This design was run with modified .lib files in place of the original ASAP7 PDK's. Gate delays, capacitances and power were changed (see the excerpt below), so these are not the results of the original ASAP7. The PDK's .lef, .gds and wire RC files are unchanged.

==> config.mk <==
export PLATFORM = asap7
export DESIGN_NAME = uart_rx_param
export DESIGN_NICKNAME = d
export VERILOG_FILES = /design/src/rtl/uart_pkg.sv /design/src/rtl/uart_baud_tick.sv /design/src/rtl/uart_rx_param.sv
export SDC_FILE = /design/constraint.sdc
export NUM_CORES = 1
export LEC_CHECK = 0
export BUFFER_PORTS_ARGS = -buffer_cell BUFx2_ASAP7_75t_R
export CAP_MARGIN = 20
export CORE_ASPECT_RATIO = 1.75
export CORE_MARGIN = 2.5
export CORE_UTILIZATION = 40
export CORNER = TC
export DETAILED_ROUTE_END_ITERATION = 12
export PLACE_DENSITY_LB_ADDON = 0.25
export SLEW_MARGIN = 20
export SYNTH_ARGS = -nofsm -noshare
export SYNTH_HDL_FRONTEND = slang
export SYNTH_SLANG_ARGS = --single-unit
export TC_NLDM_LIB_FILES = /design/modified/asap7sc7p5t_AO_RVT_TT_nldm_211120.lib /design/modified/asap7sc7p5t_INVBUF_RVT_TT_nldm_220122.lib /design/modified/asap7sc7p5t_OA_RVT_TT_nldm_211120.lib /design/modified/asap7sc7p5t_SIMPLE_RVT_TT_nldm_211120.lib /design/modified/asap7sc7p5t_SEQ_RVT_TT_nldm_220123.lib
==> constraint.sdc <==
# times in ps, capacitances in fF
create_clock -name clk -period 510 [get_ports clk]
set_input_delay 51 -clock clk [delete_from_list [all_inputs] [get_ports clk]]
set_output_delay 51 -clock clk [all_outputs]
set_load 2 [all_outputs]
==> src/rtl/uart_pkg.sv <==
// rtl/uart_pkg.sv - shared constants, state type and baud divider helper for the UART blocks
package uart_pkg;

    localparam int PAR_NONE = 0;
    localparam int PAR_ODD  = 1;
    localparam int PAR_EVEN = 2;

    typedef enum logic [2:0] {
        IDLE,
        START,
        DATA,
        PARITY,
        STOP,
        DONE,
        BREAK
    } rx_state_t;

    // Clocks per oversample tick; never below 1 so the tick generator stays legal.
    function automatic int calc_div(input int clk_hz, input int baud, input int oversample);
        int d;
        d = clk_hz / (baud * oversample);
        if (d < 1) begin
            d = 1;
        end
        return d;
    endfunction

endpackage

==> src/rtl/uart_baud_tick.sv <==
// rtl/uart_baud_tick.sv - oversample tick generator, one-clk tick every DIV clocks with phase restart
module uart_baud_tick
    import uart_pkg::*;
#(
    parameter int CLK_HZ     = 100_000_000,
    parameter int BAUD       = 9600,
    parameter int OVERSAMPLE = 16
) (
    input  logic clk,
    input  logic rst,
    input  logic restart,
    output logic tick
);

    localparam int DIV = calc_div(CLK_HZ, BAUD, OVERSAMPLE);
    localparam int CW  = (DIV > 1) ? $clog2(DIV) : 1;
    localparam logic [CW-1:0] CNT_LAST = CW'(DIV - 1);

    logic [CW-1:0] cnt;

    // divider counter; restart realigns the tick phase to the detected start edge
    always_ff @(posedge clk or negedge rst) begin
        if (!rst) begin
            cnt <= '0;
        end else if (restart || (cnt == CNT_LAST)) begin
            cnt <= '0;
        end else begin
            cnt <= cnt + 1'b1;
        end
    end

    assign tick = (cnt == CNT_LAST) && !restart;

endmodule

==> src/rtl/uart_rx_param.sv <==
// rtl/uart_rx_param.sv - parametrised oversampling UART receiver; UART_RX_MAJORITY_EN enables 2-of-3 bit voting
module uart_rx_param
    import uart_pkg::*;
#(
    parameter int CLK_HZ      = 100_000_000,
    parameter int BAUD        = 9600,
    parameter int OVERSAMPLE  = 16,
    parameter int DATA_BITS   = 8,
    parameter int PARITY_MODE = 0,
    parameter int STOP_BITS   = 1
) (
    input  logic                 clk,
    input  logic                 rst,
    input  logic                 Din,
    output logic [DATA_BITS-1:0] Dout,
    output logic                 valid,
    output logic                 busy,
    output logic                 frame_err,
    output logic                 parity_err
);

    localparam int TW = $clog2(OVERSAMPLE);
    localparam int BW = $clog2(DATA_BITS + 1);
    localparam logic [TW-1:0] TICK_LAST = TW'(OVERSAMPLE - 1);
    localparam logic [TW-1:0] TICK_MID  = TW'(OVERSAMPLE / 2);
    localparam logic [BW-1:0] DATA_LAST = BW'(DATA_BITS - 1);
    localparam logic [BW-1:0] STOP_LAST = BW'(STOP_BITS - 1);

    rx_state_t            state;
    rx_state_t            next_state;
    logic [1:0]           sync;
    logic                 rx_s;
    logic                 rx_prev;
    logic                 start_edge;
    logic                 tick;
    logic                 sample_evt;
    logic                 sample_bit;
    logic [TW-1:0]        tick_cnt;
    logic [BW-1:0]        bit_cnt;
    logic [DATA_BITS-1:0] shreg;
    logic                 par_err_c;
    logic                 frm_err_c;
    logic                 last_stop;
    logic                 exp_par;
    logic                 stop_done;

    // two-flop synchroniser for the asynchronous line, idle level 1; rx_prev feeds edge detection
    always_ff @(posedge clk or negedge rst) begin
        if (!rst) begin
            sync    <= 2'b11;
            rx_prev <= 1'b1;
        end else begin
            sync    <= {sync[0], Din};
            rx_prev <= sync[1];
        end
    end

    assign rx_s       = sync[1];
    assign start_edge = (state == IDLE) && rx_prev && !rx_s;

    uart_baud_tick #(
        .CLK_HZ    (CLK_HZ),
        .BAUD      (BAUD),
        .OVERSAMPLE(OVERSAMPLE)
    ) u_baud_tick (
        .clk    (clk),
        .rst    (rst),
        .restart(start_edge),
        .tick   (tick)
    );

    // tick position inside the current bit; phase zero is the start edge, so mid-bit repeats every bit
    always_ff @(posedge clk or negedge rst) begin
        if (!rst) begin
            tick_cnt <= '0;
        end else if (start_edge) begin
            tick_cnt <= '0;
        end else if (tick) begin
            tick_cnt <= (tick_cnt == TICK_LAST) ? '0 : tick_cnt + 1'b1;
        end
    end

`ifdef UART_RX_MAJORITY_EN
    localparam logic [TW-1:0] TICK_EARLY  = TW'(OVERSAMPLE / 2 - 1);
    localparam logic [TW-1:0] TICK_DECIDE = TW'(OVERSAMPLE / 2 + 1);

    logic [1:0] early;

    // keep the two samples preceding the decision tick for the vote
    always_ff @(posedge clk or negedge rst) begin
        if (!rst) begin
            early <= 2'b11;
        end else if (tick && ((tick_cnt == TICK_EARLY) || (tick_cnt == TICK_MID))) begin
            early <= {early[0], rx_s};
        end
    end

    assign sample_evt = tick && (tick_cnt == TICK_DECIDE);
    assign sample_bit = (early[1] & early[0]) | (early[1] & rx_s) | (early[0] & rx_s);
`else
    assign sample_evt = tick && (tick_cnt == TICK_MID);
    assign sample_bit = rx_s;
`endif

    assign exp_par   = (PARITY_MODE == PAR_ODD) ? ~(^shreg) : (^shreg);
    assign stop_done = (state == STOP) && sample_evt && (bit_cnt == STOP_LAST);

    // state register
    always_ff @(posedge clk or negedge rst) begin
        if (!rst) begin
            state <= IDLE;
        end else begin
            state <= next_state;
        end
    end

    // next-state logic; BREAK waits for the line to go high so a held-low line yields one frame only
    always_comb begin
        next_state = state;
        case (state)
            IDLE: begin
                if (start_edge) begin
                    next_state = START;
                end
            end
            START: begin
                if (sample_evt) begin
                    next_state = sample_bit ? IDLE : DATA;
                end
            end
            DATA: begin
                if (sample_evt && (bit_cnt == DATA_LAST)) begin
                    next_state = (PARITY_MODE != PAR_NONE) ? PARITY : STOP;
                end
            end
            PARITY: begin
                if (sample_evt) begin
                    next_state = STOP;
                end
            end
            STOP: begin
                if (stop_done) begin
                    next_state = DONE;
                end
            end
            DONE: begin
                next_state = last_stop ? IDLE : BREAK;
            end
            BREAK: begin
                if (rx_s) begin
                    next_state = IDLE;
                end
            end
            default: begin
                next_state = IDLE;
            end
        endcase
    end

    // status outputs decoded from the state
    always_comb begin
        valid = 1'b0;
        busy  = 1'b0;
        case (state)
            START, DATA, PARITY, STOP: busy = 1'b1;
            DONE:                      valid = 1'b1;
            default:                   ;
        endcase
    end

    // frame datapath: payload shift register (LSB first), bit/stop counter, error candidates
    always_ff @(posedge clk or negedge rst) begin
        if (!rst) begin
            bit_cnt   <= '0;
            shreg     <= '0;
            par_err_c <= 1'b0;
            frm_err_c <= 1'b0;
            last_stop <= 1'b1;
        end else begin
            case (state)
                START: begin
                    bit_cnt   <= '0;
                    par_err_c <= 1'b0;
                    frm_err_c <= 1'b0;
                end
                DATA: begin
                    if (sample_evt) begin
                        shreg   <= {sample_bit, shreg[DATA_BITS-1:1]};
                        bit_cnt <= (bit_cnt == DATA_LAST) ? '0 : bit_cnt + 1'b1;
                    end
                end
                PARITY: begin
                    if (sample_evt) begin
                        par_err_c <= (sample_bit != exp_par);
                    end
                end
                STOP: begin
                    if (sample_evt) begin
                        bit_cnt   <= bit_cnt + 1'b1;
                        last_stop <= sample_bit;
                        if (!sample_bit) begin
                            frm_err_c <= 1'b1;
                        end
                    end
                end
                default: ;
            endcase
        end
    end

    // result registers load with the final stop sample so they are new in the DONE (valid) cycle
    always_ff @(posedge clk or negedge rst) begin
        if (!rst) begin
            Dout       <= '0;
            frame_err  <= 1'b0;
            parity_err <= 1'b0;
        end else if (stop_done) begin
            Dout       <= shreg;
            frame_err  <= frm_err_c | !sample_bit;
            parity_err <= par_err_c;
        end
    end

endmodule

==> asap7_excerpts/config.mk <==
# Some lines of asap7/config.mk
# The design's config.mk overrides what is set with ?=.
export DONT_USE_CELLS          = *x1p*_ASAP7* *xp*_ASAP7*
export DONT_USE_CELLS          += SDF* ICG*
export IO_PLACER_H             ?= M4
export IO_PLACER_V             ?= M5
export PLACE_DENSITY ?= 0.60
export MIN_ROUTING_LAYER       ?= M2
export MIN_CLK_ROUTING_LAYER   ?= M4
export MAX_ROUTING_LAYER       ?= M7
==> asap7_excerpts/tech.lef <==
# Some lines of asap7/lef/asap7_tech_1x_201209.lef
LAYER M1
  TYPE ROUTING ;
  DIRECTION VERTICAL ;
  PITCH 0.036 ;
  WIDTH 0.018 ;
END M1
LAYER M2
  TYPE ROUTING ;
  DIRECTION HORIZONTAL ;
  WIDTH 0.018 ;
  PITCH 0.045 0.036 ;
END M2
LAYER M3
  TYPE ROUTING ;
  DIRECTION VERTICAL ;
  PITCH 0.036 ;
  WIDTH 0.018 ;
END M3
LAYER M4
  TYPE ROUTING ;
  DIRECTION HORIZONTAL ;
  PITCH 0.048 ;
  WIDTH 0.024 ;
END M4
LAYER M5
  TYPE ROUTING ;
  DIRECTION VERTICAL ;
  PITCH 0.048 ;
  WIDTH 0.024 ;
END M5
LAYER M6
  TYPE ROUTING ;
  DIRECTION HORIZONTAL ;
  PITCH 0.064 ;
  WIDTH 0.032 ;
END M6
LAYER M7
  TYPE ROUTING ;
  DIRECTION VERTICAL ;
  PITCH 0.064 ;
  WIDTH 0.032 ;
  TYPE ROUTING ;
  DIRECTION VERTICAL ;
END M7
# Some lines of asap7/lef/asap7sc7p5t_28_R_1x_220121a.lef
SITE asap7sc7p5t
  CLASS CORE ;
  SIZE 0.054 BY 0.270 ;
END asap7sc7p5t
==> asap7_excerpts/setRC.tcl <==
# Some lines of asap7/setRC.tcl
# kohm/um and fF/um, for estimates until the routed wires are extracted.
set_layer_rc -layer M2 -resistance 4.62311E-02 -capacitance 1.84542E-01
set_layer_rc -layer M3 -resistance 3.63251E-02 -capacitance 1.53955E-01
set_layer_rc -layer M4 -resistance 2.03083E-02 -capacitance 1.89434E-01
set_layer_rc -layer M5 -resistance 1.93005E-02 -capacitance 1.71593E-01
set_layer_rc -layer M6 -resistance 1.18619E-02 -capacitance 1.76146E-01
set_layer_rc -layer M7 -resistance 1.25311E-02 -capacitance 1.47030E-01
set_wire_rc -signal -resistance 3.23151E-02 -capacitance 1.73323E-01
set_wire_rc -clock -resistance 5.13971E-02 -capacitance 1.44549E-01
==> asap7_excerpts/modified/cells.lib <==
/* modified .lib (not the original values) */
/* An excerpt, not the whole library; the values are the modified ones that the flow read. Cells:
   for some kinds of gate, the type with the most instances after synthesis of run 1. Some cells of
   the worst setup path after layout of run 1 are included. Delay tables are given for some arcs of
   that path, cut to the rows and columns near its slews and loads. The other tables are samples,
   cut to their first index points. All files have the units and conditions of the first. Everything
   else is left out. */
/* /design/modified/asap7sc7p5t_AO_RVT_TT_nldm_211120.lib (modified) */
library (asap7sc7p5t_AO_RVT_TT_nldm_211120) {
  delay_model : table_lookup;
  capacitive_load_unit (1,ff);
  leakage_power_unit : "1pW";
  time_unit : "1ps";
  voltage_unit : "1V";
  nom_voltage : 0.7;
  lu_table_template (delay_template_7x7_x1) {
    variable_1 : input_net_transition;
    variable_2 : total_output_net_capacitance;
  }
  cell (AO21x1_ASAP7_75t_R) {
    area : 0.08748;
    leakage_power () {
      value : 83.7198;
    }
    pin (Y) {
      direction : output;
      function : "(A1 * A2) + (B)";
      timing () {
        related_pin : "A1";
        timing_sense : positive_unate;
        timing_type : combinational;
        cell_rise (delay_template_7x7_x1) {
          index_1 ("5, 10, 20");
          index_2 ("0.72, 1.44");
          values ( \
            "22.2136, 26.5736", \
            "23.6896, 28.0475", \
            "26.4009, 30.7634" \
          );
        }
      }
    }
    pin (A1) {
      direction : input;
      capacitance : 0.67835;
      rise_capacitance : 0.67835;
      fall_capacitance : 0.667924;
    }
    pin (A2) {
      direction : input;
      capacitance : 0.695424;
      rise_capacitance : 0.695424;
      fall_capacitance : 0.694924;
    }
    pin (B) {
      direction : input;
      capacitance : 0.696299;
      rise_capacitance : 0.688702;
      fall_capacitance : 0.696299;
    }
  }
}
/* /design/modified/asap7sc7p5t_INVBUF_RVT_TT_nldm_220122.lib (modified) */
library (asap7sc7p5t_INVBUF_RVT_TT_nldm_211120) {
  lu_table_template (delay_template_7x7_x1) {
    variable_1 : input_net_transition;
    variable_2 : total_output_net_capacitance;
  }
  cell (BUFx6f_ASAP7_75t_R) {
    area : 0.1458;
    leakage_power () {
      value : 237.378;
    }
    pin (Y) {
      direction : output;
      function : "A";
      timing () {
        related_pin : "A";
        timing_sense : positive_unate;
        timing_type : combinational;
        cell_rise (delay_template_7x7_x1) {
          index_1 ("80, 160, 320");
          index_2 ("5.76, 11.52, 23.04, 46.08");
          values ( \
            "55.5897, 62.6999, 75.7228, 101.01", \
            "70.5819, 78.0542, 91.1204, 116.287", \
            "89.7602, 98.0274, 111.499, 136.53" \
          );
        }
      }
    }
    pin (A) {
      direction : input;
      capacitance : 1.19084;
      rise_capacitance : 1.18967;
      fall_capacitance : 1.19084;
    }
  }
  cell (INVx1_ASAP7_75t_R) {
    area : 0.04374;
    leakage_power () {
      value : 35.8112;
    }
    pin (Y) {
      direction : output;
      function : "!A";
      timing () {
        related_pin : "A";
        timing_sense : negative_unate;
        timing_type : combinational;
        cell_rise (delay_template_7x7_x1) {
          index_1 ("5, 10, 20");
          index_2 ("0.72, 1.44, 2.88");
          values ( \
            "9.18651, 13.0889, 20.7154", \
            "11.5701, 15.4491, 23.0262", \
            "15.419, 20.3072, 28.1489" \
          );
        }
      }
    }
    pin (A) {
      direction : input;
      capacitance : 0.855501;
      rise_capacitance : 0.855501;
      fall_capacitance : 0.855113;
    }
  }
}
/* /design/modified/asap7sc7p5t_OA_RVT_TT_nldm_211120.lib (modified) */
library (asap7sc7p5t_OA_RVT_TT_nldm_211120) {
  lu_table_template (delay_template_7x7_x1) {
    variable_1 : input_net_transition;
    variable_2 : total_output_net_capacitance;
  }
  power_lut_template (power_template_7x7_x1) {
    variable_1 : input_transition_time;
    variable_2 : total_output_net_capacitance;
  }
  cell (OA21x2_ASAP7_75t_R) {
    area : 0.10206;
    leakage_power () {
      value : 144.036;
    }
    pin (Y) {
      direction : output;
      function : "(A1 * B) + (A2 * B)";
      timing () {
        related_pin : "A2";
        timing_sense : positive_unate;
        timing_type : combinational;
        cell_rise (delay_template_7x7_x1) {
          index_1 ("20, 40, 80");
          index_2 ("1.44, 2.88");
          values ( \
            "34.1108, 39.1529", \
            "41.4227, 46.5339", \
            "51.0298, 56.1798" \
          );
        }
      }
      internal_power () {
        related_pin : "B";
        when : "(!A1 * A2)";
        rise_power (power_template_7x7_x1) {
          index_1 ("5, 10, 20");
          index_2 ("1.44, 2.88, 5.76");
          values ( \
            "0.173348, 0.181725, 0.190224", \
            "0.169653, 0.177777, 0.186493", \
            "0.165476, 0.169238, 0.178704" \
          );
        }
      }
    }
    pin (A1) {
      direction : input;
      capacitance : 0.732183;
      rise_capacitance : 0.722231;
      fall_capacitance : 0.732183;
    }
    pin (A2) {
      direction : input;
      capacitance : 0.772056;
      rise_capacitance : 0.77078;
      fall_capacitance : 0.772056;
    }
    pin (B) {
      direction : input;
      capacitance : 0.755903;
      rise_capacitance : 0.755903;
      fall_capacitance : 0.745947;
    }
  }
}
/* /design/modified/asap7sc7p5t_SIMPLE_RVT_TT_nldm_211120.lib (modified) */
library (asap7sc7p5t_SIMPLE_RVT_TT_nldm_211120) {
  lu_table_template (delay_template_7x7_x1) {
    variable_1 : input_net_transition;
    variable_2 : total_output_net_capacitance;
  }
  power_lut_template (power_template_7x7_x1) {
    variable_1 : input_transition_time;
    variable_2 : total_output_net_capacitance;
  }
  cell (AND3x1_ASAP7_75t_R) {
    area : 0.08748;
    leakage_power () {
      value : 47.3572;
    }
    pin (Y) {
      direction : output;
      function : "(A * B * C)";
    }
    pin (A) {
      direction : input;
      capacitance : 0.57796;
      rise_capacitance : 0.57732;
      fall_capacitance : 0.57796;
    }
    pin (B) {
      direction : input;
      capacitance : 0.541955;
      rise_capacitance : 0.541955;
      fall_capacitance : 0.530279;
    }
    pin (C) {
      direction : input;
      capacitance : 0.541244;
      rise_capacitance : 0.541244;
      fall_capacitance : 0.528491;
    }
  }
  cell (AND5x2_ASAP7_75t_R) {
    area : 0.2916;
    pin (Y) {
      direction : output;
      function : "(A * B * C * D * E)";
      timing () {
        related_pin : "D";
        timing_sense : positive_unate;
        timing_type : combinational;
        cell_rise (delay_template_7x7_x1) {
          index_1 ("40, 80");
          index_2 ("5.76, 11.52");
          values ( \
            "91.32, 112.584", \
            "100.023, 121.668" \
          );
        }
      }
    }
    pin (A) {
      direction : input;
      capacitance : 0.977467;
      rise_capacitance : 0.971729;
      fall_capacitance : 0.977467;
    }
    pin (B) {
      direction : input;
      capacitance : 0.929992;
      rise_capacitance : 0.929992;
      fall_capacitance : 0.896534;
    }
    pin (C) {
      direction : input;
      capacitance : 0.958262;
      rise_capacitance : 0.958262;
      fall_capacitance : 0.92416;
    }
    pin (D) {
      direction : input;
      capacitance : 0.928666;
      rise_capacitance : 0.928666;
      fall_capacitance : 0.888546;
    }
    pin (E) {
      direction : input;
      capacitance : 0.916235;
      rise_capacitance : 0.916235;
      fall_capacitance : 0.877686;
    }
  }
  cell (NAND2x1_ASAP7_75t_R) {
    area : 0.08748;
    leakage_power () {
      value : 53.8289;
    }
    pin (Y) {
      direction : output;
      function : "(!A) + (!B)";
      timing () {
        related_pin : "A";
        timing_sense : negative_unate;
        timing_type : combinational;
        cell_rise (delay_template_7x7_x1) {
          index_1 ("10, 20");
          index_2 ("1.44, 2.88, 5.76");
          values ( \
            "14.2448, 19.6612, 30.4431", \
            "17.6292, 23.1128, 33.8941" \
          );
        }
      }
      internal_power () {
        related_pin : "B";
        rise_power (power_template_7x7_x1) {
          index_1 ("5, 10, 20");
          index_2 ("0.72, 1.44");
          values ( \
            "0.24043, 0.249994", \
            "0.230971, 0.238464", \
            "0.221614, 0.227316" \
          );
        }
      }
    }
    pin (A) {
      direction : input;
      capacitance : 1.14861;
      rise_capacitance : 1.14861;
      fall_capacitance : 1.10661;
    }
    pin (B) {
      direction : input;
      capacitance : 1.14878;
      rise_capacitance : 1.14706;
      fall_capacitance : 1.14878;
    }
  }
  cell (NOR2x1_ASAP7_75t_R) {
    area : 0.08748;
    leakage_power () {
      value : 34.4664;
    }
    pin (Y) {
      direction : output;
      function : "(!A * !B)";
      timing () {
        related_pin : "A";
        timing_sense : negative_unate;
        timing_type : combinational;
        cell_rise (delay_template_7x7_x1) {
          index_1 ("5, 10");
          index_2 ("0.72, 1.44");
          values ( \
            "16.808, 21.8891", \
            "19.5311, 24.6522" \
          );
        }
      }
    }
    pin (A) {
      direction : input;
      capacitance : 1.07146;
      rise_capacitance : 1.03121;
      fall_capacitance : 1.07146;
    }
    pin (B) {
      direction : input;
      capacitance : 1.08838;
      rise_capacitance : 1.08838;
      fall_capacitance : 1.08574;
    }
  }
  cell (OR3x1_ASAP7_75t_R) {
    area : 0.08748;
    leakage_power () {
      value : 39.5146;
    }
    pin (Y) {
      direction : output;
      function : "(A) + (B) + (C)";
    }
    pin (A) {
      direction : input;
      capacitance : 0.573764;
      rise_capacitance : 0.573764;
      fall_capacitance : 0.57173;
    }
    pin (B) {
      direction : input;
      capacitance : 0.53647;
      rise_capacitance : 0.525491;
      fall_capacitance : 0.53647;
    }
    pin (C) {
      direction : input;
      capacitance : 0.536748;
      rise_capacitance : 0.524744;
      fall_capacitance : 0.536748;
    }
  }
  cell (OR4x2_ASAP7_75t_R) {
    area : 0.11664;
    pin (Y) {
      direction : output;
      function : "(A) + (B) + (C) + (D)";
      timing () {
        related_pin : "D";
        timing_sense : positive_unate;
        timing_type : combinational;
        cell_rise (delay_template_7x7_x1) {
          index_1 ("5, 10, 20");
          index_2 ("1.44, 2.88, 5.76");
          values ( \
            "17.8726, 21.4383, 27.8632", \
            "19.683, 23.2112, 29.6452", \
            "23.3339, 26.8294, 33.2463" \
          );
        }
      }
    }
    pin (A) {
      direction : input;
      capacitance : 0.576424;
      rise_capacitance : 0.576424;
      fall_capacitance : 0.57544;
    }
    pin (B) {
      direction : input;
      capacitance : 0.53503;
      rise_capacitance : 0.523662;
      fall_capacitance : 0.53503;
    }
    pin (C) {
      direction : input;
      capacitance : 0.531874;
      rise_capacitance : 0.520837;
      fall_capacitance : 0.531874;
    }
    pin (D) {
      direction : input;
      capacitance : 0.548766;
      rise_capacitance : 0.536832;
      fall_capacitance : 0.548766;
    }
  }
  cell (TIEHIx1_ASAP7_75t_R) {
    area : 0.04374;
    leakage_power () {
      value : 0.534868;
    }
    pin (H) {
      direction : output;
      function : "1";
    }
  }
  cell (XNOR2x2_ASAP7_75t_R) {
    area : 0.16038;
    leakage_power () {
      value : 120.634;
    }
    pin (Y) {
      direction : output;
      function : "(A * B) + (!A * !B)";
      timing () {
        related_pin : "A";
        timing_sense : positive_unate;
        timing_type : combinational;
        when : "B";
        cell_rise (delay_template_7x7_x1) {
          index_1 ("5, 10");
          index_2 ("1.44, 2.88");
          values ( \
            "28.377, 33.166", \
            "29.8732, 34.6616" \
          );
        }
      }
    }
    pin (A) {
      direction : input;
      capacitance : 1.15746;
      rise_capacitance : 1.15239;
      fall_capacitance : 1.15746;
    }
    pin (B) {
      direction : input;
      capacitance : 1.11901;
      rise_capacitance : 1.11901;
      fall_capacitance : 0.994566;
    }
  }
}
/* /design/modified/asap7sc7p5t_SEQ_RVT_TT_nldm_220123.lib (modified) */
library (asap7sc7p5t_SEQ_RVT_TT_nldm_220123) {
  lu_table_template (delay_template_7x7) {
    variable_1 : input_net_transition;
    variable_2 : total_output_net_capacitance;
  }
  power_lut_template (passive_power_template_7x1) {
    variable_1 : input_transition_time;
  }
  cell (DFFASRHQNx1_ASAP7_75t_R) {
    area : 0.37908;
    leakage_power () {
      value : 155.82;
    }
    pin (QN) {
      direction : output;
      function : "IQN";
      timing () {
        related_pin : "CLK";
        timing_sense : non_unate;
        timing_type : rising_edge;
        cell_fall (delay_template_7x7) {
          index_1 ("20, 40, 80, 160");
          index_2 ("0.72, 1.44, 2.88");
          values ( \
            "88.9471, 97.9862, 112.075", \
            "97.717, 106.767, 120.86", \
            "110.425, 119.505, 133.602", \
            "127.889, 136.9, 150.977" \
          );
        }
      }
    }
    pin (CLK) {
      direction : input;
      capacitance : 0.578624;
      rise_capacitance : 0.578624;
      fall_capacitance : 0.57637;
      internal_power () {
        when : "(!D * !RESETN * !SETN * !QN)";
        rise_power (passive_power_template_7x1) {
          index_1 ("5, 10");
          values ( \
            "0.283035, 0.279954" \
          );
        }
      }
    }
    pin (D) {
      direction : input;
      capacitance : 0.702099;
      rise_capacitance : 0.702099;
      fall_capacitance : 0.698444;
    }
    pin (RESETN) {
      direction : input;
      capacitance : 0.924737;
      rise_capacitance : 0.924737;
      fall_capacitance : 0.921655;
    }
    pin (SETN) {
      direction : input;
      capacitance : 1.34931;
      rise_capacitance : 1.34655;
      fall_capacitance : 1.34931;
    }
    ff (IQN,IQNN) {
      clear : "!SETN";
      clocked_on : "CLK";
      next_state : "!D";
      preset : "!RESETN";
    }
  }
}
Results with the modified .lib:
== Yosys cells after proc, flatten, opt, wreduce, memory -nomap -nowiden ==
Cells that the tools add are included.

* Input port bits: 3
* Logic and storage cells: 85
* Output and inout bits: 12
* Register bits: 45

* Equal/unequal tests: 20
* Add/subtract/negate cells: 3
* Multiplexer cells: 24
* Reductions and logical operators: 24
* Bitwise gates (word level): 1

{| class="wikitable"
|+ Operators by type and width
! cell !! number
|-
| 2-to-1 mux 4 bit || 6
|-
| 2-to-1 mux 3 bit || 7
|-
| case mux 3 bit (7 select lines) || 1
|-
| inequality test 2 bit (second input constant) || 8
|-
| case mux 4 bit (3 select lines) || 1
|-
| adder 10 x 1 -> 10 bit (second input constant) || 1
|-
| == test 10 bit (second input constant) || 1
|-
| 2-to-1 mux 10 bit || 1
|-
| == test 3 bit (second input constant) || 3
|-
| adder 4 x 1 -> 4 bit (second input constant) || 2
|-
| == test 4 bit (second input constant) || 2
|-
| parity 8 bit || 1
|-
| logical AND 1 bit || 7
|-
| == test 3 x 2 -> 1 bit (second input constant) || 2
|-
| AND reduction 2 bit || 3
|-
| AND reduction 3 bit || 2
|-
| AND reduction 6 bit || 1
|-
| nonzero test 2 bit || 3
|-
| 2-to-1 mux 1 bit || 5
|-
| == test 4 x 3 -> 1 bit (second input constant) || 1
|-
| zero test 4 bit || 1
|-
| case mux 1 bit (2 select lines) || 2
|-
| OR reduction 4 bit || 1
|-
| == test 3 x 1 -> 1 bit (second input constant) || 1
|-
| 8 further kinds || 9
|}

== Longest topological paths before layout ==
Gate-level depths: netlist of run 1.

* Depth in word-level cells: 10
* Mapped depth: 10
* Gate-level depth less buffers: 6

== Modules after synthesis ==
A second synthesis of run 1 with hierarchy kept.

* Cells, all modules: 240
* Area total of the unflattened synthesis: 36.115 um^2

{| class="wikitable"
|+ By module, submodules not included
! module !! seq. area each (um^2) !! instances !! cells an instance !! area an instance (um^2)
|-
| uart_rx_param || 13.268 || 1 || 193 || 28.766
|-
| uart_baud_tick || 3.791 || 1 || 47 || 7.348
|}

== Worst setup path before layout of run 1 ==
Ideal clock, no wire load.

* Kind: reg-to-reg
* From: reg u_baud_tick.cnt[9]
* To: reg Dout[0]
* Clock period less this slack: 505.4 ps
* Arrival: 470.7 ps
* Setup slack: 4.6 ps
* Setup time: 34.7 ps
* Required time: 475.3 ps
* Buffers on the path: 3
* Cell stages (with the launch flop): 9
* Path through: DFFASRHQNx1 > INVx1 > AND4x1 > AND3x1 > BUFx6f > AND4x1 > BUFx5 > BUFx6f > OA21x2

* Word-level cells in the longest chain between the ends: 5

{| class="wikitable"
|+ RTL lines
! element !! line !! RTL
|-
| start, declared || uart_baud_tick.sv:19 || <nowiki>logic [CW-1:0] cnt;</nowiki>
|-
| start signal, assigned || uart_baud_tick.sv:28 || <nowiki>cnt <= cnt + 1'b1;</nowiki>
|-
| == test 10 bit || uart_baud_tick.sv:32 || <nowiki>assign tick = (cnt == CNT_LAST) && !restart;</nowiki>
|-
| logical AND 1 bit || uart_baud_tick.sv:32 ||
|-
| logical AND 1 bit || uart_rx_param.sv:101 || <nowiki>assign sample_evt = tick && (tick_cnt == TICK_MID);</nowiki>
|-
| logical AND 1 bit (2 in a row) || uart_rx_param.sv:106 || <nowiki>assign stop_done = (state == STOP) && sample_evt && (bit_cnt == STOP_LAST);</nowiki>
|-
| end signal, assigned || uart_rx_param.sv:218 || <nowiki>Dout <= shreg;</nowiki>
|-
| end, declared || uart_rx_param.sv:15 || <nowiki>output logic [DATA_BITS-1:0] Dout,</nowiki>
|}

Every way passes these cells.
A chain may end at the register's enable or synchronous reset.

== Final worst setup path of run 1 ==
* From: reg state[2]
* To: reg shreg[6]

* Word-level cells in the longest chain between the ends: 7
* Elaborated cells on any way between the ends: 8
* Classes of those cells: 1 x eq/ne; 7 x reduce/logical

{| class="wikitable"
|+ RTL lines
! element !! line !! RTL
|-
| start, declared || uart_rx_param.sv:29 || <nowiki>rx_state_t state;</nowiki>
|-
| start signal, assigned || uart_rx_param.sv:113 || <nowiki>state <= next_state;</nowiki>
|-
| zero test 3 bit || uart_rx_param.sv:59 || <nowiki>assign start_edge = (state == IDLE) && rx_prev && !rx_s;</nowiki>
|-
| logical AND 1 bit (2 in a row) || uart_rx_param.sv:59 ||
|-
| zero test 1 bit || uart_baud_tick.sv:32 ||
|-
| logical AND 1 bit || uart_baud_tick.sv:32 ||
|-
| logical AND 1 bit || uart_rx_param.sv:101 ||
|-
| AND reduction 2 bit (no line) * || n/a ||
|-
| end signal, assigned || uart_rx_param.sv:188 || <nowiki>shreg <= {sample_bit, shreg[DATA_BITS-1:1]};</nowiki>
|-
| end, declared || uart_rx_param.sv:40 || <nowiki>logic [DATA_BITS-1:0] shreg;</nowiki>
|}

Mark *: on every way between the ends. The rest lies on a longest branch, timed or not.

== The excerpt's cells in the synthesized netlist of run 1 ==
{| class="wikitable"
|+ Cells by type
! cell !! number !! area (um^2)
|-
| DFFASRHQNx1 || 45 || 17.059
|-
| INVx1 || 33 || 1.443
|-
| NAND2x1 || 28 || 2.449
|-
| AND3x1 || 22 || 1.925
|-
| OA21x2 || 21 || 2.143
|-
| AO21x1 || 11 || 0.962
|-
| XNOR2x2 || 9 || 1.443
|-
| OR3x1 || 8 || 0.700
|-
| BUFx6f || 4 || 0.583
|-
| NOR2x1 || 3 || 0.262
|-
| AND5x2 || 1 || 0.292
|-
| OR4x2 || 1 || 0.117
|-
| TIEHIx1 || 1 || 0.044
|-
| types not in the excerpt (19) || 54 || 5.978
|-
| total || 241 || 35.400
|}

== Cell delays on the worst setup path of the routed design of run 1 ==
With extracted wires. A load is pins plus wire; the timer also models wire resistance, so a delay can differ from the table's value at that load.

* Kind: reg-to-reg
* Launch clock arrival: 102.5 ps

{| class="wikitable"
|+ Arcs
! cell !! pins !! edge in and out !! input wire delay (ps) !! input slew (ps) !! fanout !! load capacitance (fF) !! arc delay (ps)
|-
| DFFASRHQNx1 || CLK to QN || rise to fall || 0.0 || 51.1 || 2 || 2.14 || 117.1
|-
| BUFx3 || A to Y || fall to fall || 0.2 || 52.0 || 1 || 1.25 || 49.7
|-
| NAND2x1 || A to Y || fall to rise || 0.1 || 15.1 || 2 || 1.45 || 16.0
|-
| OR4x2 || D to Y || rise to rise || 0.2 || 18.9 || 2 || 1.75 || 23.6
|-
| AND3x1 || A to Y || rise to rise || 0.3 || 13.0 || 2 || 2.19 || 50.5
|-
| AND5x2 || D to Y || rise to rise || 0.1 || 42.0 || 7 || 8.68 || 102.0
|-
| BUFx6f || A to Y || rise to rise || 1.2 || 80.7 || 16 || 16.69 || 68.0
|-
| OA21x2 || A2 to Y || rise to rise || 1.5 || 51.4 || 1 || 0.94 || 42.4
|}

* Arrival: 575.3 ps
* Required time: 588.3 ps
* Setup slack: 13.0 ps

Results with the modified .lib:
==> run summary, run 1 <==
Iteration-0 DRC Markers = 71
total wire length = 640 um
Area contributors post-synth = DFFASRHQNx1 (48%), NAND2x1 (6.9%), OA21x2 (6.1%)
Routability Congestion = 0.514
Tcrit/Tclk final = 97.4%
# rows = 45
Worst EP required = 588 ps
RSZ-0062 raised after global routing = no
Post-route DRC = 0
initial core utilization = 41.5%
outcome = finished, final reports clean
Simple-Gate Fraction of Synth Area = 23.9%
cell taking the most area after synthesis = DFFASRHQNx1
Routed Antenna Nets = 0
M4 Wirelength = 31 um
critical path class = reg2reg
largest net degree at the start of global routing = 25
Seq/Total Area, Yosys = 48.2%
path depth of the worst reg2reg path = 7
final setup fails = 0
first-pass GRT wire length = 1060 um
Switching Fraction = 35.6%
Mean Syn Cell Area = 0.147 um^2
clk root buf = BUFx4
Wirelength per Cell = 1.52 um
IO Pins = 15
top cell type's share of synthesized area = 48.2%
Yosys reg bits = 45
DR WL M3 = 373 um
nets = 332
hold violation count in the final report = 0
synthesized cell area = 35.4 um^2
vias per cell = 5.55
detailed-route via count = 2,329
Die Footprint = 211 um^2
CTS tree = done
Worst VDD drop = 2.72 mV
Yosys warning total = 1
worst skew pair latency = 103 ps
TritonCTS Sinks = 45
clock transition at the registers of the reported paths = 51 ps
setup_tns = 0 ps
switching pwr = 0.142 mW
GR Util All Layers = 3.80%
r2r endpoint = shreg[6]$_DFFE_PN0P_
CTS buffer count = 5
Inst Count DP = 399
Leak = 20.4 nW
final antenna diode count = 0
most frequent cells in the layout = DFFASRHQNx1 (45), TIEHIx1 (45), INVx1 (32)
clock share of power = 26.7%
H-tree depth = 2
startpoint types = register
core area = 85.3 um^2
fraction of layout cells with a size suffix above 1 = 34.5%
post-synthesis compound-gate area fraction = 14.1%
worst slew pin tran = 153 ps
HPWL after DPL = 488 um
Die W = 12.1 um
Relative slew margins = 52.2%
GR Overflow Total = 0
P&R area growth vs syn = 24.4%
Arr. time, crit path = 575 ps
drt pass-1 iters = 2
I/O Buffers = 14
setup slack, reg-to-reg = 13 ps
main combinational cell family by area after synthesis = simple AND/OR/NAND/NOR gates
Seq pwr share = 27.9%
Post-Synthesis Cells = 241
chip height = 17.4 um
Crit Reg-Reg Startpoint = state[2]$_DFFE_PN0P_
DRT M2 WL = 219 um
Worst Path Max Fanout = 16
vias in the first global route = 2,291
P per Cell Area = 9040 nW/um^2
internal power = 0.256 mW
combinational power share = 45.3%
post-synth cell types = 32
f_max = 2010 MHz
final slew viol count = 0
final non-filler cell total = 420
Tmin final = 497 ps
Worst Hold Class = in2async
skew final = 7.65 ps
XOR/XNOR Fraction of Synth Area = 5.44%
Adder-Cell Fraction of Synth Area = 0%
clk buf depth = 2
MaxCap Viol Count = 0
CP Capture Type = register
==> power groups by stage <==
stage	logic, mW	clock network (mW)	registers [mW]
detailed placement	0.156	0	0.114
finish	0.181	0.106	0.111
global route	0.187	0.111	0.113
CTS	0.170	0.107	0.112
global placement	0.156	0	0.114
floorplan	0.125	0	0.115
==> metrics by stage <==
step / hold WS [ps] / setup WS, ps / instance area, um^2 / util [%] / power [mW]
floorplan: 9.67 / 4.60 / 37.3 / - / 0.240
global placement: 62.4 / 27.6 / 41.6 / 48.8 / 0.270
detailed placement: 62.7 / 24.0 / 41.6 / 48.8 / 0.271
CTS: 15.3 / 1.57 / 43.7 / 51.3 / 0.389
global route: 14.3 / 1.20 / 44.0 / 51.6 / 0.410
finish: 16.6 / 13.0 / 44.0 / 51.6 / 0.398
==> synth_stat cells, drive strengths merged <==
master      n
OAI21       4
AND2        9
XNOR2       9
AND5        1
NOR3        1
BUF        10
DFFASRHQN  45
NOR2        4
AO21       11
AOI21       4
OAI22       1
AND4        8
TIEHI       1
OR4         2
OA211       4
AND3       23
OR2         5
NAND3       1
XOR2        3
OR3         8
INV        35
OA21       21
AO32        3
NAND2      28
==> how the worst max path moves through the flow <==
| stage | start | to | slack, ps | cells past startpoint |
|---|---|---|---|---|
| finish | state[2]$_DFFE_PN0P_ | shreg[6]$_DFFE_PN0P_ | 13 | 7 |
| global route | u_baud_tick.cnt[9]$_DFF_PN0_ | shreg[6]$_DFFE_PN0P_ | 1 | 6 |
| global placement | u_baud_tick.cnt[9]$_DFF_PN0_ | bit_cnt[0]$_DFFE_PN0P_ | 28 | 7 |
| floorplan | u_baud_tick.cnt[9]$_DFF_PN0_ | Dout[0]$_DFFE_PN0P_ | 5 | 8 |
| CTS | state[1]$_DFFE_PN0P_ | busy | 2 | 6 |
| detailed placement | u_baud_tick.cnt[9]$_DFF_PN0_ | bit_cnt[0]$_DFFE_PN0P_ | 24 | 7 |
==> flip-flops by register name, summed over array words and instances, names as in the netlist <==
name,flops
rx_prev,1
sync,2
shreg,8
par_err_c,1
bit_cnt,4
last_stop,1
parity_err,1
Dout,8
u_baud_tick.cnt,10
tick_cnt,4
state,3
frame_err,1
frm_err_c,1
==> metal layers <==
layer,share of wire (%),GRT usage [%],vias up
M7,0,0,-
M6,0,0,0
M5,2.5,1.33,0
M4,4.8,0.916,17
M3,58,9.00,68
M2,34,6.92,1322
M1,-,-,922
==> logic make-up (layout without fill, tap and decap cells) <==
kind of cell | count (synthesis) | count (layout)
AOI/OAI and AO/OA | 48 | 48
xor gates and xnor gates | 12 | 12
buffers and inverters | 45 | 90
DFF | 45 | 45
other | 1 | 45
and+or+nand+nor | 90 | 90
==> cell type report <==
type	instances	area, um^2
Clock buffer	7	1.15
Clock inverter	1	0.0583
Fill cell	473	41.2
Inverter	35	1.62
Multi-Input combinational cell	150	15.4
Sequential cell	45	17.1
Tap cell	90	2.62
Tie cell	45	1.97
Timing Repair Buffer	47	4.17
==> critical path: stages, from the launching register on <==
cell,delay (ps)
DFFASRHQNx1,117
BUFx3,50
NAND2x1,16
OR4x2,24
AND3x1,50
AND5x2,102
BUFx6f,68
OA21x2,42
==> repair_timing <==
action                                  4_1_cts  5_1_grt
endpoints found under the hold margin        22        0
gates resized for setup                       4        2
hold buffers                                  7        0
endpoints found under the setup margin        1        2
setup buffers                                 3        3
pin swaps                                     0        1
(Power assumes the default switching activity.)
==> run 2, diff against run 1 <==
==> constraint.sdc (replaced) <==
# times in ps, capacitances in fF
create_clock -name clk -period 460 [get_ports clk]
set_input_delay 46 -clock clk [delete_from_list [all_inputs] [get_ports clk]]
set_output_delay 46 -clock clk [all_outputs]
set_load 2 [all_outputs]
Results with the modified .lib:
==> run 2 against run 1 <==
- the flow now finishes with violations (negative setup slack)
- highest routed layer unchanged
- wire length increased by 10%
- clock-buffer cell count unchanged
- final area increased by 9.4%
- fmax increased by 5.0%
- sequential power increased by 9.9%
- first-iteration DRC count unchanged
- via count increased by 7.6%
- cell count increased by 7.9%
- power increased by 29%
- global-route usage increased by 0.34 points
==> run summary, run 2 (synthesis results as in run 1) <==
GR Overflow Total = 0
violated checks = negative setup slack
Switching Fraction = 33.2%
Post-route DRC = 0
CP Capture Type = register
P per Cell Area = 10,700 nW/um^2
Routed Antenna Nets = 0
Iteration-0 DRC Markers = 71
critical path class = reg2reg
IO Pins = 15
Multi-input gate area = 15.9 um^2
worst slew pin tran = 91.2 ps
clock share of power = 22.8%
Pwr Total = 0.514 mW
largest net degree at the start of global routing = 28
H-tree depth = 2
CTS buffer count = 5
Leak = 24.8 nW
combinational power share = 53.5%
nets = 365
MaxCap Viol Count = 0
hold violation count in the final report = 0
Util after Layout = 56.5%
Largest register FFs = 10
Arr. time, crit path = 547 ps
Worst Path Max Fanout = 6
initial core utilization = 41.5%
Seq pwr share = 23.7%
Tcrit/Tclk final = 103%
most frequent cells in the layout = DFFASRHQNx1 (45), TIEHIx1 (45), BUFx3 (45)
Top Layer Used = M5
TritonCTS Sinks = 45
f_max = 2110 MHz
Inst Count DP = 415
first-pass GRT wire length = 1140 um
CTS tree = done
switching pwr = 0.171 mW
I/O Buffers = 14
worst skew pair latency = 102 ps
core area = 85.3 um^2
skew final = 7.10 ps
Tmin final = 473 ps
outcome = finished, violations left
final antenna diode count = 0
GR Util All Layers = 4.14%
Die Footprint = 211 um^2
final slew viol count = 0
Relative slew margins = 71.5%
P&R area growth vs syn = 36.1%
HPWL after DPL = 493 um
Routability Congestion = 0.523
DRT M2 WL = 230 um
final non-filler cell total = 453
internal power = 0.343 mW
fraction of layout cells with a size suffix above 1 = 41.6%
total wire length = 704 um
DR WL M3 = 421 um
vias in the first global route = 2,399
drt pass-1 iters = 2
# rows = 45
Worst EP required = 534 ps
Reg area = 17.1 um^2
Worst VDD drop = 3.49 mV
Biggest register = u_baud_tick.cnt
final setup fails = 7
setup ws final = -13.5 ps
clock transition at the registers of the reported paths = 49 ps
WHS = 17.2 ps
Die W = 12.1 um
clk root buf = BUFx4
startpoint types = register
fill cell count = 449
Worst Hold Class = in2async
chip height = 17.4 um
detailed-route via count = 2,505
Wirelength per Cell = 1.55 um
vias per cell = 5.53
M4 Wirelength = 38 um
clk buf depth = 2
biggest regs = u_baud_tick.cnt (10), Dout (8), shreg (8)
RSZ-0062 raised after global routing = yes
-- run 2: cell count changes in the layout (fill, tap and decap cells not counted), moves of 2 or more --
cell    previous run  this run
AND3x1            22        20
AND2x2             9         5
BUFx6f             6        16
AND2x4             0         4
BUFx2             20        18
BUFx3             21        45
AND3x4             0         2
AND4x2             0         2
AND4x1             8         6
-- run 2: what timing repair did --
item | CTS | global route
pin swaps | 5 | 13
gates cloned | 2 | 1
resized for setup | 30 | 3
hold buffers | 7 | 0
endpoints found under the setup margin | 23 | 25
setup buffers | 14 | 5
hold endpoints to repair | 30 | 0
-- run 2: final cells by class --
| type | count | area share (%) |
|---|---|---|
| sequential | 45 | 35.4 |
| multi-input combinational | 150 | 33.0 |
| clock buffer | 7 | 2.39 |
| inverter | 35 | 3.42 |
| tie | 45 | 4.08 |
| tap | 90 | 5.45 |
| timing repair buffer | 80 | 16.2 |
| clock inverter | 1 | 0.121 |
-- run 2: stage by stage --
| step | setup WS, ps | area, um^2 | setup TNS, ps |
|---|---|---|---|
| floorplan | -33.2 | 37.6 | -575 |
| global placement | -7.45 | 43.1 | -14.3 |
| detailed placement | -15.1 | 43.1 | -33.8 |
| CTS | -11.6 | 47.3 | -30.9 |
| global route | -21.6 | 48.2 | -139 |
| finish | -13.5 | 48.2 | -49.2 |
-- run 2: final timing paths --
path	startpoint	end	slack (ps)	cells past startpoint
max reg2reg	state[0]$_DFFE_PN0P_	bit_cnt[2]$_DFFE_PN0P_	-13	8
max	state[0]$_DFFE_PN0P_	bit_cnt[2]$_DFFE_PN0P_	-13	8
min in group clk	Din	sync[0]$_DFF_PN1_	25	4
min	rst	sync[0]$_DFF_PN1_	17	4
max in group asynchronous	rst	tick_cnt[0]$_DFFE_PN0P_	239	7
min reg2reg	sync[0]$_DFF_PN1_	sync[1]$_DFF_PN1_	76	1
-- run 2: critical path, stage by stage (launching register included) --
cell         delay, ps
DFFASRHQNx1        112
BUFx3               44
NAND2x1             12
OR4x2               48
AND3x4              49
AND5x2              55
BUFx6f              46
OAI22x1             23
AND3x2              55
-- run 2: per-layer routing --
layer | track usage [%] | vias up
M1 | - | 988
M2 | 7.20 | 1401
M3 | 10.3 | 99
M4 | 1.05 | 17
M5 | 1.10 | 0
M6 | 0 | 0
M7 | 0 | -
-- run 2: power groups by stage --
stage               sequential, mW  clock, mW  combinational [mW]
finish                       0.122      0.117               0.275
floorplan                    0.127          0               0.139
global route                 0.123      0.123               0.284
CTS                          0.122      0.118               0.259
detailed placement           0.125          0               0.193
global placement             0.125          0               0.192
==> run 3, diff against run 2 <==
--- a/config.mk
+++ b/config.mk
@@ -12,8 +12,7 @@
 export CORE_UTILIZATION = 40
 export CORNER = TC
 export DETAILED_ROUTE_END_ITERATION = 12
-export PLACE_DENSITY_LB_ADDON = 0.25
-export SLEW_MARGIN = 20
+export GPL_TIMING_DRIVEN = 0
 export SYNTH_ARGS = -nofsm -noshare
 export SYNTH_HDL_FRONTEND = slang
 export SYNTH_SLANG_ARGS = --single-unit
Results with the modified .lib:
==> run 3 against run 2 <==
- the run still ends with negative setup slack unresolved
- sequential power barely moved
- largest cell class unchanged
- first-iteration DRC count is 59% lower
- utilization down 1.1 points
- clock power shrank 9%
- clock-buffer cell count unchanged
- non-clock buffer count is 16 lower
- largest power group unchanged
- wire length down 7.1%
- critical path depth unchanged
- power is 7.6% lower
- final area down 1.9%
- die area unchanged
==> run summary, run 3 (synthesis results as in run 1) <==
Routed Antenna Nets = 0
CP bufs+invs = 3
final setup fails = 26
Worst EP required = 538 ps
combinational power share = 51.6%
clock transition at the registers of the reported paths = 49 ps
vias per cell = 5.55
fraction of layout cells with a size suffix above 1 = 38.0%
pre-CTS setup slack = -62.6 ps
core area = 85.3 um^2
clk buf depth = 2
GR Overflow Total = 0
final antenna diode count = 0
final instance area = 47.3 um^2
Biggest register = u_baud_tick.cnt
internal power = 0.309 mW
drt pass-1 iters = 2
vias in the first global route = 2,206
chip height = 17.4 um
Switching Fraction = 34.9%
worst path cell trace = INVx1, AND4x1, AND3x1, BUFx6f, BUFx6f, OA211x2, AND4x1, AO21x1
RSZ-0062 raised after global routing = yes
violated checks = negative setup slack
Worst VDD drop = 2.84 mV
f_max = 2000 MHz
Die Footprint = 211 um^2
most frequent cells in the layout = DFFASRHQNx1 (45), TIEHIx1 (45), INVx1 (32)
worst slew pin tran = 91.8 ps
first-pass GRT wire length = 1030 um
CP delay by family, top = simple AND/OR/NAND/NOR gates
Util after Layout = 55.4%
clock share of power = 22.3%
CP Capture Type = register
CTS buffer count = 5
Seq pwr share = 26.2%
Post-route DRC = 0
skew final = 6.74 ps
clk root buf = BUFx4
# rows = 45
Relative slew margins = 71.3%
switching pwr = 0.166 mW
Worst Hold Class = in2reg
P per Cell Area = 10,000 nW/um^2
largest net degree at the start of global routing = 23
Tmin final = 499 ps
WHS = 22.7 ps
P&R area growth vs syn = 33.5%
Routability Congestion = 0.528
outcome = finished, violations left
setup ws final = -39.2 ps
TritonCTS Sinks = 45
Worst Path Max Fanout = 6
IO Pins = 15
MaxCap Viol Count = 0
Largest register FFs = 10
CTS tree = done
Arr. time, crit path = 577 ps
GR Util All Layers = 3.78%
biggest regs = u_baud_tick.cnt (10), Dout (8), shreg (8)
critical path class = reg2reg
startpoint types = register
worst skew pair latency = 103 ps
nets = 349
total wire length = 654 um
initial core utilization = 41.5%
DP Area = 41.9 um^2
H-tree depth = 2
Pwr Total = 0.475 mW
Slowest cell on crit path = DFFASRHQNx1
crit-path max cell delay = 125 ps
hold violation count in the final report = 0
HPWL after DPL = 457 um
Die W = 12.1 um
Iteration-0 DRC Markers = 29
detailed-route via count = 2,424
I/O Buffers = 14
final slew viol count = 0
Wirelength per Cell = 1.50 um
Tcrit/Tclk final = 109%
Leak = 24.2 nW
-- run 3: area by class of cell --
class	instances	area [um^2]
clock inverters	1	0.0875
tie cells	45	1.97
plain buffers	9	1.49
flip-flops and latches	45	17.1
inverters	35	1.65
multi-input cells	150	15.6
clock buffers	7	0.977
fillers	461	38.0
well taps	90	2.62
repair buffers	55	5.77
-- run 3: repair_timing --
item / in CTS / in global routing
cloned: 1 / 1
setup buffers: 17 / 13
hold buffers: 7 / 0
hold endpoints to repair: 24 / 0
gates resized for setup: 22 / 6
endpoints found under the setup margin: 26 / 29
pin swaps: 9 / 10
-- run 3: worst paths after layout --
path	from	endpoint	slack, ps	depth (start not counted)
max in group asynchronous	rst	rx_prev$_DFF_PN1_	252	7
min in group asynchronous	rst	Dout[4]$_DFFE_PN0P_	27	5
worst min-delay path	Din	sync[0]$_DFF_PN1_	23	4
worst min register to register	sync[0]$_DFF_PN1_	sync[1]$_DFF_PN1_	75	1
worst max-delay path	u_baud_tick.cnt[3]$_DFF_PN0_	state[0]$_DFFE_PN0P_	-39	8
worst max register to register	u_baud_tick.cnt[3]$_DFF_PN0_	state[0]$_DFFE_PN0P_	-39	8
-- run 3: worst reg2reg max path: stages (launching register included) --
cell         delay, ps
DFFASRHQNx1        125
INVx1               29
AND4x1              60
AND3x1              51
BUFx6f              39
BUFx6f              34
OA211x2             52
AND4x1              59
AO21x1              26
-- run 3: routing by layer --
metal	share of wire, %	GRT usage (%)	wire length, um
M7	0	0	0
M6	0	0	0
M5	2.0	1.26	13
M4	4.6	1.14	30
M3	58	8.67	377
M2	35	7.06	232
-- run 3: power groups by stage --
stage                     sequential (mW)  combinational, mW  clock (mW)
after floorplan                     0.127              0.139           0
after global placement              0.130              0.159           0
after detailed placement            0.130              0.162           0
after CTS                           0.127              0.214       0.107
after global routing                0.126              0.252       0.111
final                               0.124              0.245       0.106
-- run 3: metrics by stage --
step / setup TNS (ps) / instances
2_1_floorplan: -575 / 285
3_3_place_gp: -1193 / 389
3_5_place_dp: -1235 / 391
4_1_cts: -936 / 424
5_1_grt: -1146 / 437
6_report: -829 / 437
